### src/rtl/sine_sweep_ctrl.sv
// Frequency-sweep sequencer: steps the sine generator's frequency word from a
// start to a stop frequency, holding each point for a settle and a dwell interval.
module sine_sweep_ctrl #(
  parameter int unsigned C_CLK_FRQ = 100_000_000,
  parameter int unsigned C_SETTLE  = 256,
  parameter int unsigned C_DWELL_W = 24
) (
  input  logic                 clk,
  input  logic                 rstb,
  input  logic                 start,
  input  logic                 abort,
  input  logic [15:0]          frq_start,
  input  logic [15:0]          frq_stop,
  input  logic [15:0]          frq_step,
  input  logic [C_DWELL_W-1:0] dwell,
  output logic [15:0]          frq,
  output logic                 busy,
  output logic                 settled,
  output logic [15:0]          point,
  output logic                 done
);

  localparam int unsigned SCNT_W = (C_SETTLE > 1) ? $clog2(C_SETTLE) : 1;
  localparam logic [SCNT_W-1:0] SETTLE_LAST = SCNT_W'(C_SETTLE - 1);
  // Clock frequency is informational only.
  localparam int unsigned unused_clk_frq = C_CLK_FRQ;

  typedef enum logic [1:0] {
    S_IDLE,
    S_SETTLE,
    S_DWELL,
    S_DONE
  } state_t;

  state_t                 state_q,     state_d;
  logic [15:0]            frq_q,       frq_d;
  logic [15:0]            stop_q,      stop_d;
  logic [15:0]            step_q,      step_d;
  logic [C_DWELL_W-1:0]   dwell_lim_q, dwell_lim_d;
  logic                   up_q,        up_d;
  logic [SCNT_W-1:0]      scnt_q,      scnt_d;
  logic [C_DWELL_W-1:0]   dcnt_q,      dcnt_d;
  logic [15:0]            point_q,     point_d;
  logic                   busy_q,      busy_d;
  logic                   settled_q,   settled_d;
  logic                   done_q,      done_d;

  // Candidate next point, widened to 17 bits so wrap past 0xFFFF or below 0 is visible.
  logic [16:0] frq_sum;
  logic [16:0] frq_dif;
  logic [15:0] frq_nxt;
  logic        last_pt;

  assign frq_sum = {1'b0, frq_q} + {1'b0, step_q};
  assign frq_dif = {1'b0, frq_q} - {1'b0, step_q};
  assign last_pt = (frq_q == stop_q) || (step_q == 16'd0);

  always_comb begin
    frq_nxt = stop_q;
    if (up_q) begin
      if (frq_sum <= {1'b0, stop_q}) frq_nxt = frq_sum[15:0];
    end else begin
      if (!frq_dif[16] && (frq_dif[15:0] >= stop_q)) frq_nxt = frq_dif[15:0];
    end
  end

  // NOTE: every signal written here gets a default first so no path can infer a latch.
  always_comb begin
    state_d     = state_q;
    frq_d       = frq_q;
    stop_d      = stop_q;
    step_d      = step_q;
    dwell_lim_d = dwell_lim_q;
    up_d        = up_q;
    scnt_d      = scnt_q;
    dcnt_d      = dcnt_q;
    point_d     = point_q;
    busy_d      = busy_q;
    settled_d   = settled_q;
    done_d      = 1'b0;

    unique case (state_q)
      S_IDLE: begin
        if (start) begin
          state_d     = S_SETTLE;
          frq_d       = frq_start;
          stop_d      = frq_stop;
          step_d      = frq_step;
          dwell_lim_d = (dwell == '0) ? '0 : dwell - C_DWELL_W'(1);
          up_d        = (frq_stop >= frq_start);
          scnt_d      = '0;
          dcnt_d      = '0;
          point_d     = 16'd0;
          busy_d      = 1'b1;
          settled_d   = 1'b0;
        end
      end

      S_SETTLE: begin
        if (scnt_q == SETTLE_LAST) begin
          state_d   = S_DWELL;
          settled_d = 1'b1;
          dcnt_d    = '0;
        end else begin
          scnt_d = scnt_q + SCNT_W'(1);
        end
      end

      S_DWELL: begin
        if (dcnt_q == dwell_lim_q) begin
          settled_d = 1'b0;
          if (last_pt) begin
            state_d = S_DONE;
            busy_d  = 1'b0;
            done_d  = 1'b1;
          end else begin
            state_d = S_SETTLE;
            frq_d   = frq_nxt;
            point_d = point_q + 16'd1;
            scnt_d  = '0;
          end
        end else begin
          dcnt_d = dcnt_q + C_DWELL_W'(1);
        end
      end

      S_DONE: begin
        state_d = S_IDLE;
      end

      default: begin
        state_d = S_IDLE;
      end
    endcase

    // Abort overrides everything, including a coincident start in IDLE, and silences the generator.
    if (abort) begin
      state_d   = S_IDLE;
      frq_d     = 16'd0;
      busy_d    = 1'b0;
      settled_d = 1'b0;
      done_d    = 1'b0;
    end
  end

  // NOTE: state registers use non-blocking assignments so every flop samples pre-edge values.
  always_ff @(posedge clk or negedge rstb) begin
    if (!rstb) begin
      state_q     <= S_IDLE;
      frq_q       <= 16'd0;
      stop_q      <= 16'd0;
      step_q      <= 16'd0;
      dwell_lim_q <= '0;
      up_q        <= 1'b0;
      scnt_q      <= '0;
      dcnt_q      <= '0;
      point_q     <= 16'd0;
      busy_q      <= 1'b0;
      settled_q   <= 1'b0;
      done_q      <= 1'b0;
    end else begin
      state_q     <= state_d;
      frq_q       <= frq_d;
      stop_q      <= stop_d;
      step_q      <= step_d;
      dwell_lim_q <= dwell_lim_d;
      up_q        <= up_d;
      scnt_q      <= scnt_d;
      dcnt_q      <= dcnt_d;
      point_q     <= point_d;
      busy_q      <= busy_d;
      settled_q   <= settled_d;
      done_q      <= done_d;
    end
  end

  assign frq     = frq_q;
  assign busy    = busy_q;
  assign settled = settled_q;
  assign point   = point_q;
  assign done    = done_q;

endmodule

### config.mk
export PLATFORM = ihp-sg13g2
export DESIGN_NAME = sine_sweep_ctrl
export DESIGN_NICKNAME = d
export VERILOG_FILES = /design/src/rtl/sine_sweep_ctrl.sv
export SDC_FILE = /design/constraint.sdc
export NUM_CORES = 1
export LEC_CHECK = 0
export BUFFER_PORTS_ARGS = -buffer_cell sg13g2_buf_2
export CAP_MARGIN = 5
export CORE_MARGIN = 20
export CORE_UTILIZATION = 55
export CTS_CLUSTER_SIZE = 6
export DETAILED_ROUTE_END_ITERATION = 10
export PLACE_DENSITY = 0.74
export SYNTH_ARGS = -nofsm -noshare
export SYNTH_HDL_FRONTEND = slang
export SYNTH_SLANG_ARGS = --single-unit
### constraint.sdc
create_clock -name clk -period 5.3 [get_ports clk]
set_clock_uncertainty 0.2 [all_clocks]
set_input_delay 0.265 -clock clk [delete_from_list [all_inputs] [get_ports clk]]
set_output_delay 0.265 -clock clk [all_outputs]
set_load 0.005 [all_outputs]
==> results of run 1 <==
==> cell type report <==
class	count	area (um2)
Inverter	70	382.8
Fill cell	1587	10810
Clock inverter	2	10.89
Timing Repair Buffer	269	2772
Clock buffer	49	1504
Multi-Input combinational cell	1042	10930
Sequential cell	126	6173
==> routing by layer <==
metal	up-vias	GRT usage [%]	wire length, um	share of wire (%)
Metal5	-	0	0	0
Metal4	0	0.3387	2948	6.7
Metal3	463	17.28	18790	43
Metal2	4844	29.05	22210	51
Metal1	5183	-	-	-
==> per-stage QoR <==
stage	power [uW]	utilization (%)	setup slack, ns	area (um2)
floorplan	2130	-	2.256	18590
global placement	2303	58.77	1.268	19140
detailed placement	2317	58.77	1.080	19140
CTS	3621	66.83	1.053	21770
global route	3785	66.83	0.6597	21770
finish	3640	66.83	1.004	21770
==> report_power, final <==
group	total, uW	switching (uW)	internal, uW
Sequential	1460	71.4	1390
Clock	1270	376	894
Combinational	906	524	382
Total	3640	972	2670
==> cells by family after synthesis <==
| family | Yosys count | share of synthesized area (%) |
|---|---|---|
| buf+inv | 184 | 8.041 |
| compound gates | 291 | 16.43 |
| flops | 126 | 33.20 |
| xor+xnor | 133 | 10.38 |
| mux | 51 | 4.977 |
| simple gates | 567 | 26.97 |
==> sequential cells by signal (all words and copies together), names as in the netlist <==
signal,flops
done,1
stop_q,16
state_q,2
settled,1
frq,16
busy,1
dcnt_q,24
point,16
dwell_lim_q,24
step_q,16
up_q,1
scnt_q,8
==> synth_stat cells (all sizes together) <==
| cell | count | area [um2] |
|---|---|---|
| a21o | 22 | 279.4 |
| a21oi | 63 | 587.9 |
| a221oi | 51 | 740.3 |
| a22oi | 23 | 249.5 |
| and2 | 27 | 244.9 |
| and3 | 19 | 241.3 |
| and4 | 7 | 101.6 |
| buf | 114 | 1112 |
| dfrbpq | 126 | 6173 |
| inv | 70 | 382.8 |
| mux2 | 51 | 925.3 |
| nand2 | 135 | 979.8 |
| nand2b | 34 | 324.8 |
| nand3 | 51 | 462.7 |
| nand3b | 7 | 88.91 |
| nand4 | 21 | 228.6 |
| nor2 | 132 | 961.6 |
| nor2b | 28 | 254.0 |
| nor3 | 44 | 435.5 |
| nor4 | 33 | 381.0 |
| o21ai | 132 | 1198 |
| or2 | 18 | 163.3 |
| or3 | 7 | 88.91 |
| or4 | 4 | 58.06 |
| xnor2 | 81 | 1176 |
| xor2 | 52 | 754.8 |
==> critical path: cells and delay by family, from the launching register on <==
kind / cells / cell delay (ns)
AOI/OAI and AO/OA: 9 / 2.11
buffers and inverters: 4 / 0.80
DFF: 1 / 0.22
muxes: 1 / 0.22
and+or+nand+nor: 4 / 0.62
==> worst max-delay path by stage <==
stage | start | to | slack, ns | cells after the start
after floorplan | frq[0] | frq[11] | 2.26 | 20
after global placement | frq[1] | frq[7] | 1.27 | 18
after detailed placement | frq[1] | frq[1] | 1.08 | 18
after CTS | frq[1] | frq[1] | 1.05 | 18
after global routing | frq[1] | frq[7] | 0.66 | 18
final | frq[1] | frq[1] | 1.00 | 18
==> what timing repair did <==
item,CTS,global route
endpoints found under the hold margin,61,0
hold buffers,68,0
setup endpoints to repair,0,0
==> reports/metrics.csv, run 1 <==
stage,metric,value,unit
critical_path,RR Startpoint,frq[1],
timing,Max Clk Rate,232.8,MHz
timing,Final Hold Fails,0,
power,VDD IR max,0.002808,V
timing,slew of the pin with the lowest slew margin,0.6694,ns
final_layout,"most common cell after layout, fill and taps aside",nand2_1,
timing,minimum clock period after layout,4.296,ns
clocking,setup bufs post-CTS,0,
clocking,clock slew at reported path FFs,0.03,ns
hold_path,Min-Delay Path Depth,4,
run_status,status,finished with violations,
grt,vias in the first global route,10060,
final_layout,most frequent cells in the layout,"nand2_1, o21ai_1, nor2_1, dfrbpq_1, buf_2",
hold_path,Hold EP,frq[4],
clocking,CTS tree,done,
clocking,root buffer cell,buf_8,
critical_path,Worst Setup Start Kind,flop,
floorplan,num rows,47,
timing,RSZ-0062 raised after global routing,no,
critical_path,Worst Path Max Fanout,8,
power,Power Dens Cells,167.2,mW/mm2
yosys,post-synthesis register bit count,126,
critical_path,Critical R2R Capture,frq[1],
critical_path,slowest cell on the critical path,o21ai_1,
run_status,violated checks,max-fanout violations,
grt,largest net degree at the start of global routing,17,
floorplan,die height,223.9,um
detailed_routing,Post-DRT Antenna Nets,0,
final_layout,post-route insts no fill,1558,
detailed_routing,DRC errors left,0,
critical_path,critical-path cell list,buf_1 > nand2b_1 > a21oi_2 > o21ai_1 > nand4_1 > a21o_1 > buf_1 > a221oi_1 > buf_1 > nor2_2 > a221oi_1 > nor4_1 > a221oi_1 > a21oi_2 > o21ai_1 > buf_1 > mux2_1 > o21ai_1,
critical_path,Setup crit end kind,flop,
placement,Port Buffers,110,
placement,Placed Instances,1439,
floorplan,I/O pins,111,
detailed_routing,via count,10490,
grt,gr usage total,11.33,%
yosys,Synthesized Nets,1428,
detailed_routing,DRT Wirelength,43.95,mm
floorplan,CORE AREA,0.03258,mm2
floorplan,Die Span X,223.9,um
power,leakage,0.8286,uW
floorplan,die area,0.05012,mm2
yosys,yosys warns,1,
critical_path,worst stage delay on the critical path,0.37,ns
timing,relative slew slack,73.30,%
final_layout,share of post-route cells with drive strength above 1,11.36,%
clocking,clk buf depth,3,
timing,max-fanout violation count,1,
final_layout,# diodes,0,
job,Max-Cap Viols,0,
detailed_routing,Vias/cell,6.733,
final_layout,# nets final,1634,
timing,fin crit share,81.05,%
timing,Final setup viols,0,
clocking,CTS Buf Count,49,
hold_path,Hold Path Origin,frq_start[4],
critical_path,critical path's most frequent cell,buf_1,
hold_path,Hold Crit Class,in -> reg,
grt,global-route wire length before repair,67.67,mm
timing,Max Slew Vio Count,0,
detailed_routing,Initial DRC Count,640,
grt,"Remaining Overflow, GRT",0,
critical_path,CP Class,reg -> reg,
placement,hpwl dp,32.44,mm
clocking,H-tree level count,5,
yosys,Mapped Cells,1352,
grt,initial antenna violation count,0,
floorplan,tap cells,0,
timing,worst hold slack,0.01279,ns
clocking,Clock Sinks,126,
clocking,Post-CTS Resized,0,
final_layout,area grow syn2layout,17.08,%
critical_path,worst r2r path cells,18,
clocking,Worst-Skew Late Latency,0.37,ns
yosys,"Avg Cell Area, Syn",13.75,um2
placement,gpl congestion,0.5616,
critical_path,"Data arrival, critical path",4.32,ns
critical_path,register-to-register setup slack,1.00,ns
yosys,Synth Cell Area,0.01859,mm2
yosys,Yosys cell types,37,
yosys,"Seq/Total Area, Yosys",33.20,%
detailed_routing,DR WL/cell,28.21,um
detailed_routing,Pre-antenna DRT Iters,4,
floorplan,Initial Util,57.08,%
timing,sum of negative setup slack,0,ns
critical_path,Worst Path Required,5.33,ns
No activity file was read; power rests on OpenSTA's default activity.
==> inputs of run 2 (changes only) <==
--- a/config.mk
+++ b/config.mk
@@ -5,13 +5,14 @@
 export SDC_FILE = /design/constraint.sdc
 export NUM_CORES = 1
 export LEC_CHECK = 0
+export ABC_AREA = 1
 export BUFFER_PORTS_ARGS = -buffer_cell sg13g2_buf_2
 export CAP_MARGIN = 5
 export CORE_MARGIN = 20
-export CORE_UTILIZATION = 55
+export CORE_UTILIZATION = 54
 export CTS_CLUSTER_SIZE = 6
 export DETAILED_ROUTE_END_ITERATION = 10
-export PLACE_DENSITY = 0.74
+export PLACE_DENSITY = 0.77
 export SYNTH_ARGS = -nofsm -noshare
 export SYNTH_HDL_FRONTEND = slang
 export SYNTH_SLANG_ARGS = --single-unit
==> constraint.sdc (replaced) <==
create_clock -name clk -period 3.8 [get_ports clk]
set_clock_uncertainty 0.2 [all_clocks]
set_input_delay 0.19 -clock clk [delete_from_list [all_inputs] [get_ports clk]]
set_output_delay 0.19 -clock clk [all_outputs]
set_load 0.005 [all_outputs]
==> run 2 against run 1 <==
Effect of this change: the run still ends with max-fanout violations unresolved; first-iteration DRC count shrank 13%; combinational power grew to 2.5 times the previous value; synthesized cell count fell by 5.5%; design area fell by 8.4%; synthesized area decreased by 14%; critical endpoint is now dwell_lim_q[21]; largest cell class unchanged.
==> reports/metrics.csv, run 2 <==
stage,metric,value,unit,change
yosys,post-synthesis register bit count,126,,unchanged
critical_path,register-to-register setup slack,0.39,ns,was 1.00 ns
placement,hpwl dp,27.55,mm,was 32.44 mm
floorplan,die area,0.04498,mm2,was 0.05012 mm2
critical_path,Worst Setup Start Kind,input port,,was flop
yosys,Synth area leader,dfrbpq_1,,unchanged
timing,max-fanout violation count,1,,unchanged
clocking,CTS Buf Count,49,,unchanged
floorplan,die height,212.1,um,was 223.9 um
final_layout,biggest regs,"dcnt_q: 24 flops, dwell_lim_q: 24 flops",,unchanged
yosys,"Avg Cell Area, Syn",12.51,um2,was 13.75 um2
grt,largest net degree at the start of global routing,17,,unchanged
critical_path,Worst Path Max Fanout,3,,was 8
detailed_routing,DRT Wirelength,39.39,mm,was 43.95 mm
floorplan,Die Span X,212.1,um,was 223.9 um
floorplan,Initial Util,55.95,%,was 57.08%
hold_path,Hold Crit Class,reg -> reg,,was in -> reg
run_status,violated checks,max-fanout violations,,unchanged
placement,Post-DP Area,0.01688,mm2,was 0.01914 mm2
detailed_routing,DRC errors left,0,,unchanged
critical_path,Worst Path Required,3.85,ns,was 5.33 ns
power,Tot Pwr,6497,uW,was 3640 uW
detailed_routing,WL Metal3,16.52,mm,was 18.79 mm
final_layout,# nets final,1624,,was 1634
clocking,CTS tree,done,,unchanged
clocking,Worst-Skew Late Latency,0.38,ns,was 0.37 ns
final_layout,share of post-route cells with drive strength above 1,14.86,%,was 11.36%
power,VDD IR max,0.004557,V,was 0.002808 V
critical_path,slowest cell on the critical path,dlygate4sd3_1,,was o21ai_1
yosys,yosys warns,1,,unchanged
timing,relative slew slack,83.01,%,was 73.30%
placement,Port Buffers,110,,unchanged
run_status,status,finished with violations,,unchanged
yosys,most common cell in the netlist,nand2_1,,unchanged
yosys,Yosys cell types,35,,was 37
grt,gr usage total,11.55,%,was 11.33%
final_layout,area grow syn2layout,24.74,%,was 17.08%
final_layout,most frequent cells in the layout,"nand2_1, inv_1, nor2_1, dfrbpq_1, buf_2",,"was nand2_1, o21ai_1, nor2_1, dfrbpq_1, buf_2"
placement,gpl congestion,0.5389,,was 0.5616
yosys,Synth top cells by count,"nand2_1, nor2_1, inv_1",,"was nand2_1, o21ai_1, nor2_1"
floorplan,tap cells,0,,unchanged
clocking,clock slew at reported path FFs,0.02,ns,was 0.03 ns
final_layout,"most common cell after layout, fill and taps aside",nand2_1,,unchanged
critical_path,Setup crit end kind,flop,,unchanged
floorplan,I/O pins,111,,unchanged
power,Power Dens Cells,325.7,mW/mm2,was 167.2 mW/mm2
floorplan,CORE AREA,0.02858,mm2,was 0.03258 mm2
yosys,top post-synthesis cells by area,"dfrbpq_1, nand2_1, nor2_1, inv_1, a21oi_1",,"was dfrbpq_1, o21ai_1, xnor2_1, nand2_1, nor2_1"
timing,minimum clock period after layout,3.737,ns,
detailed_routing,Initial DRC Count,558,,was 640
critical_path,worst stage delay on the critical path,0.43,ns,was 0.37 ns
detailed_routing,top sig layer,Metal4,,unchanged
critical_path,CP Class,in -> reg,,was reg -> reg
timing,RSZ-0062 raised after global routing,yes,,was no
detailed_routing,Post-DRT Antenna Nets,0,,unchanged
final_layout,# diodes,0,,unchanged
yosys,"Top FF cell, synth",dfrbpq_1,,unchanged
grt,"Remaining Overflow, GRT",0,,unchanged
timing,fin crit share,98.34,%,
final_layout,Fillers,1397,,was 1587
placement,Placed Instances,1403,,was 1439
clocking,root buffer cell,buf_8,,unchanged
yosys,Mapped Cells,1278,,was 1352
clocking,Clock Sinks,126,,unchanged
critical_path,"Data arrival, critical path",3.78,ns,was 4.32 ns
detailed_routing,Pre-antenna DRT Iters,4,,unchanged
timing,Max Slew Vio Count,0,,unchanged
detailed_routing,via count,9402,,was 10490
job,Max-Cap Viols,0,,unchanged
detailed_routing,wl on Metal2,20.35,mm,was 22.21 mm
yosys,"Seq/Total Area, Yosys",38.60,%,was 33.20%
yosys,Synthesized Nets,1354,,was 1428
timing,slew of the pin with the lowest slew margin,0.4260,ns,was 0.6694 ns
grt,vias in the first global route,9213,,was 10060
power,leakage,0.6810,uW,was 0.8286 uW
final_layout,post-route insts no fill,1548,,was 1558
timing,Final Hold Fails,0,,unchanged
clocking,clk buf depth,3,,unchanged
clocking,H-tree level count,5,,unchanged
final_layout,Final Core Density,69.80,%,was 66.83%
detailed_routing,Vias/cell,6.074,,was 6.733
timing,Max Clk Rate,267.6,MHz,
timing,sum of negative setup slack,0,ns,unchanged
timing,Final setup viols,0,,unchanged
detailed_routing,Metal4 wire length,2.511,mm,was 2.948 mm
grt,global-route wire length before repair,60.84,mm,was 67.67 mm
critical_path,critical path's most frequent cell,nor2_2,,was buf_1
final_layout,post-route cell area,0.01995,mm2,was 0.02177 mm2
floorplan,num rows,44,,was 47
yosys,Synth Cell Area,0.01599,mm2,was 0.01859 mm2
detailed_routing,DR WL/cell,25.44,um,was 28.21 um
yosys,Synth top area share,38.60,%,was 33.20%
grt,initial antenna violation count,0,,unchanged
-- run 2: metal layers --
layer   up-vias  global-route usage (%)
Metal1     4706                       -
Metal2     4316                   29.87
Metal3      380                   17.37
Metal4        0                  0.4244
Metal5        -                       0
-- run 2: power breakdown --
part | internal, uW | switching (uW) | total [uW]
sequential | 2190 | 227 | 2420
combinational | 877 | 1430 | 2310
clock | 1250 | 524 | 1770
-- run 2: area by class of cell --
type	instances	area (um2)	area share, %
clock inverter	2	10.89	0.05457
multi-input combinational	911	8185	41.03
clock buffer	49	1504	7.540
timing repair buffer	272	3023	15.15
sequential	126	6173	30.94
inverter	188	1054	5.284
-- run 2: metrics by stage --
stage / hold WS, ns / worst slack (ns)
6_report: 0.09070 / 0.06299
3_3_place_gp: 0.07693 / 0.4420
2_1_floorplan: 0.04272 / 1.078
4_1_cts: 0.08939 / 0.1310
5_1_grt: 0.1036 / -0.03447
3_5_place_dp: 0.08280 / 0.3923
-- run 2: worst max-delay path, delay by kind of cell --
kind / cells / cell delay (ns)
simple gates: 18 / 1.77
compound gates: 2 / 0.13
buf+inv: 11 / 1.72
-- run 2: worst paths after layout --
| kind | start | to | depth (start not counted) |
|---|---|---|---|
| setup / recovery | dwell[1] | dwell_lim_q[21] | 31 |
| hold / removal | scnt_q[3] | scnt_q[3] | 1 |
| setup reg to reg | frq[1] | frq[14] | 36 |
| hold reg to reg | scnt_q[3] | scnt_q[3] | 1 |
| max in group asynchronous | rstb | point[7] | 6 |
| min in group asynchronous | rstb | dwell_lim_q[9] | 3 |
-- run 2: timing repair --
action | in CTS | in global routing
hold buffers | 93 | 0
setup endpoints to repair | 0 | 15
gates resized for setup | 0 | 7
hold endpoints to repair | 84 | 0
setup buffers | 0 | 1
-- run 2: cell families (layout without fill, tap and decap cells) --
logic type	count (synthesis)	in the layout	synth area share (%)
simple gates	661	661	34.10
buf+inv	241	511	10.36
compound gates	189	189	11.34
flops	126	126	38.60
xor+xnor	58	58	5.265
mux	3	3	0.3404
==> inputs of run 3 (changes only) <==
--- a/config.mk
+++ b/config.mk
@@ -13,6 +13,7 @@
 export CTS_CLUSTER_SIZE = 6
 export DETAILED_ROUTE_END_ITERATION = 10
 export PLACE_DENSITY = 0.77
+export REMOVE_ABC_BUFFERS = 1
 export SYNTH_ARGS = -nofsm -noshare
 export SYNTH_HDL_FRONTEND = slang
 export SYNTH_SLANG_ARGS = --single-unit
==> run 3 against run 2 <==
Effect of this change: the flow still finishes with violations (max-fanout violations); worst setup slack gained 0.18 ns; flip-flop and latch count unchanged; critical path type unchanged; design area up 0.26%; highest routed layer is now Metal5; cell count up 0.13%.
==> reports/metrics.csv, run 3 (same netlist as run 2, synthesis figures left out) <==
stage,metric,value,unit,change
run_status,status,finished with violations,,unchanged
run_status,violated checks,max-fanout violations,,unchanged
detailed_routing,DR WL/cell,23.73,um,was 25.44 um
hold_path,Hold Crit Class,reg -> reg,,unchanged
grt,vias in the first global route,8962,,was 9213
final_layout,area grow syn2layout,25.07,%,was 24.74%
grt,global-route wire length before repair,57.11,mm,was 60.84 mm
detailed_routing,WL Metal3,15.05,mm,was 16.52 mm
timing,relative slew slack,87.25,%,was 83.01%
detailed_routing,Metal4 wire length,2.195,mm,was 2.511 mm
grt,"Remaining Overflow, GRT",0,,unchanged
final_layout,Final Core Density,69.98,%,was 69.80%
grt,gr usage total,10.81,%,was 11.55%
floorplan,die height,212.1,um,unchanged
final_layout,Fillers,1368,,was 1397
power,Power Dens Cells,321.7,mW/mm2,was 325.7 mW/mm2
clocking,root buffer cell,buf_8,,unchanged
final_layout,"most common cell after layout, fill and taps aside",nand2_1,,unchanged
critical_path,critical path's most frequent cell,nor2_2,,unchanged
clocking,Clock Sinks,126,,unchanged
detailed_routing,Initial DRC Count,517,,was 558
floorplan,die area,0.04498,mm2,unchanged
critical_path,Worst Setup Start Kind,input port,,unchanged
critical_path,Worst Path Max Fanout,8,,was 3
final_layout,share of post-route cells with drive strength above 1,14.84,%,was 14.86%
critical_path,Critical R2R Capture,frq[6],,was frq[14]
timing,Max Slew Vio Count,0,,unchanged
clocking,clk buf depth,3,,unchanged
timing,worst hold slack,0.08315,ns,was 0.09070 ns
critical_path,register-to-register setup slack,0.41,ns,was 0.39 ns
final_layout,most frequent cells in the layout,"nand2_1, inv_1, nor2_1, dfrbpq_1, buf_2",,unchanged
clocking,CTS tree,done,,unchanged
timing,fin crit share,93.53,%,was 98.34%
timing,Final setup viols,0,,unchanged
detailed_routing,Pre-antenna DRT Iters,5,,was 4
detailed_routing,DRC errors left,0,,unchanged
critical_path,slowest cell on the critical path,dlygate4sd3_1,,unchanged
final_layout,biggest regs,"dcnt_q: 24 flops, dwell_lim_q: 24 flops",,unchanged
placement,Post-DP Area,0.01687,mm2,was 0.01688 mm2
detailed_routing,via count,9196,,was 9402
clocking,CTS Buf Count,49,,unchanged
power,VDD IR max,0.008332,V,was 0.004557 V
timing,Max Clk Rate,281.4,MHz,was 267.6 MHz
timing,Final Hold Fails,0,,unchanged
timing,minimum clock period after layout,3.554,ns,was 3.737 ns
final_layout,# nets final,1626,,was 1624
critical_path,"Data arrival, critical path",3.60,ns,was 3.78 ns
critical_path,CP Class,in -> reg,,unchanged
grt,largest net degree at the start of global routing,17,,unchanged
detailed_routing,wl on Metal2,19.51,mm,was 20.35 mm
placement,hpwl dp,26.22,mm,was 27.55 mm
floorplan,I/O pins,111,,unchanged
grt,initial antenna violation count,0,,unchanged
critical_path,CP top delay family,simple AND/OR/NAND/NOR gates,,unchanged
clocking,H-tree level count,5,,unchanged
placement,Port Buffers,110,,unchanged
critical_path,worst r2r path cells,35,,was 36
critical_path,Worst Path Required,3.85,ns,about the same
final_layout,multi-input logic area,0.008188,mm2,was 0.008185 mm2
final_layout,sequential cell area,0.006173,mm2,unchanged
critical_path,RR Startpoint,frq[1],,unchanged
timing,slew of the pin with the lowest slew margin,0.3198,ns,was 0.4260 ns
critical_path,worst stage delay on the critical path,0.39,ns,was 0.43 ns
critical_path,Setup crit end kind,flop,,unchanged
critical_path,worst path bufs/invs,12,,was 11
timing,max-fanout violation count,1,,unchanged
final_layout,post-route cell area,0.02000,mm2,was 0.01995 mm2
job,Max-Cap Viols,0,,unchanged
hold_path,Hold Path Origin,scnt_q[1],,was scnt_q[3]
floorplan,tap cells,0,,unchanged
clocking,Worst-Skew Late Latency,0.37,ns,was 0.38 ns
hold_path,Min-Delay Path Depth,1,,unchanged
floorplan,Die Span X,212.1,um,unchanged
timing,sum of negative setup slack,0,ns,unchanged
floorplan,num rows,44,,unchanged
final_layout,# diodes,0,,unchanged
clocking,clock slew at reported path FFs,0.02,ns,about the same
floorplan,Initial Util,55.95,%,unchanged
hold_path,Hold EP,scnt_q[1],,was scnt_q[3]
detailed_routing,Vias/cell,5.933,,was 6.074
detailed_routing,Post-DRT Antenna Nets,0,,unchanged
timing,RSZ-0062 raised after global routing,no,,was yes
detailed_routing,DRT Wirelength,36.78,mm,was 39.39 mm
placement,gpl congestion,0.5174,,was 0.5389
power,leakage,0.6840,uW,was 0.6810 uW
floorplan,CORE AREA,0.02858,mm2,unchanged
run 3: cell type report:
| cell class | instances | area share [%] |
|---|---|---|
| sequential | 126 | 30.86 |
| clock inverter | 2 | 0.05443 |
| inverter | 188 | 5.270 |
| timing repair buffer | 274 | 15.36 |
| multi-input combinational | 911 | 40.94 |
| clock buffer | 49 | 7.520 |
run 3: how the worst max path moves through the flow:
stage                   from             end  slack (ns)  depth (start not counted)
floorplan             frq[1]         frq[14]        0.81                         34
global placement    dwell[0]  dwell_lim_q[6]        0.56                         31
detailed placement  dwell[1]  dwell_lim_q[6]        0.44                         31
CTS                 dwell[0]  dwell_lim_q[5]        0.18                         33
global route        dwell[1]  dwell_lim_q[7]        0.03                         33
finish              dwell[1]  dwell_lim_q[7]        0.25                         33
run 3: repair_timing:
item                                    4_1_cts  5_1_grt
hold buffers                                 97        0
endpoints found under the setup margin        0       14
resized for setup                             0        8
setup buffers                                 0        1
hold endpoints to repair                     82        0
run 3: worst register-to-register path: cells and delay by family, from the launching register on:
| kind | cells | stage delay, ns |
|---|---|---|
| buf+inv | 2 | 0.43 |
| xor+xnor | 1 | 0.22 |
| simple gates | 30 | 1.94 |
| compound gates | 2 | 0.22 |
| flops | 1 | 0.25 |
run 3: power breakdown:
group | internal (uW) | switching (uW)
clock network | 1250 | 515
logic | 879 | 1390
registers | 2190 | 212
run 3: per-stage QoR:
| step | instances | worst slack [ns] | power, uW |
|---|---|---|---|
| 3_3_place_gp | 1401 | 0.5575 | 4518 |
| 2_1_floorplan | 1225 | 0.8067 | 3911 |
| 3_5_place_dp | 1401 | 0.4420 | 4558 |
| 5_1_grt | 1550 | 0.02934 | 6801 |
| 6_report | 1550 | 0.2457 | 6435 |
| 4_1_cts | 1549 | 0.1758 | 6405 |
run 3: layer usage:
| metal | track usage [%] | share of wire [%] | vias up |
|---|---|---|---|
| Metal1 | - | - | 4708 |
| Metal2 | 28.52 | 53 | 4170 |
| Metal3 | 15.89 | 41 | 314 |
| Metal4 | 0.3158 | 6.0 | 4 |
| Metal5 | 0 | 0.057 | - |
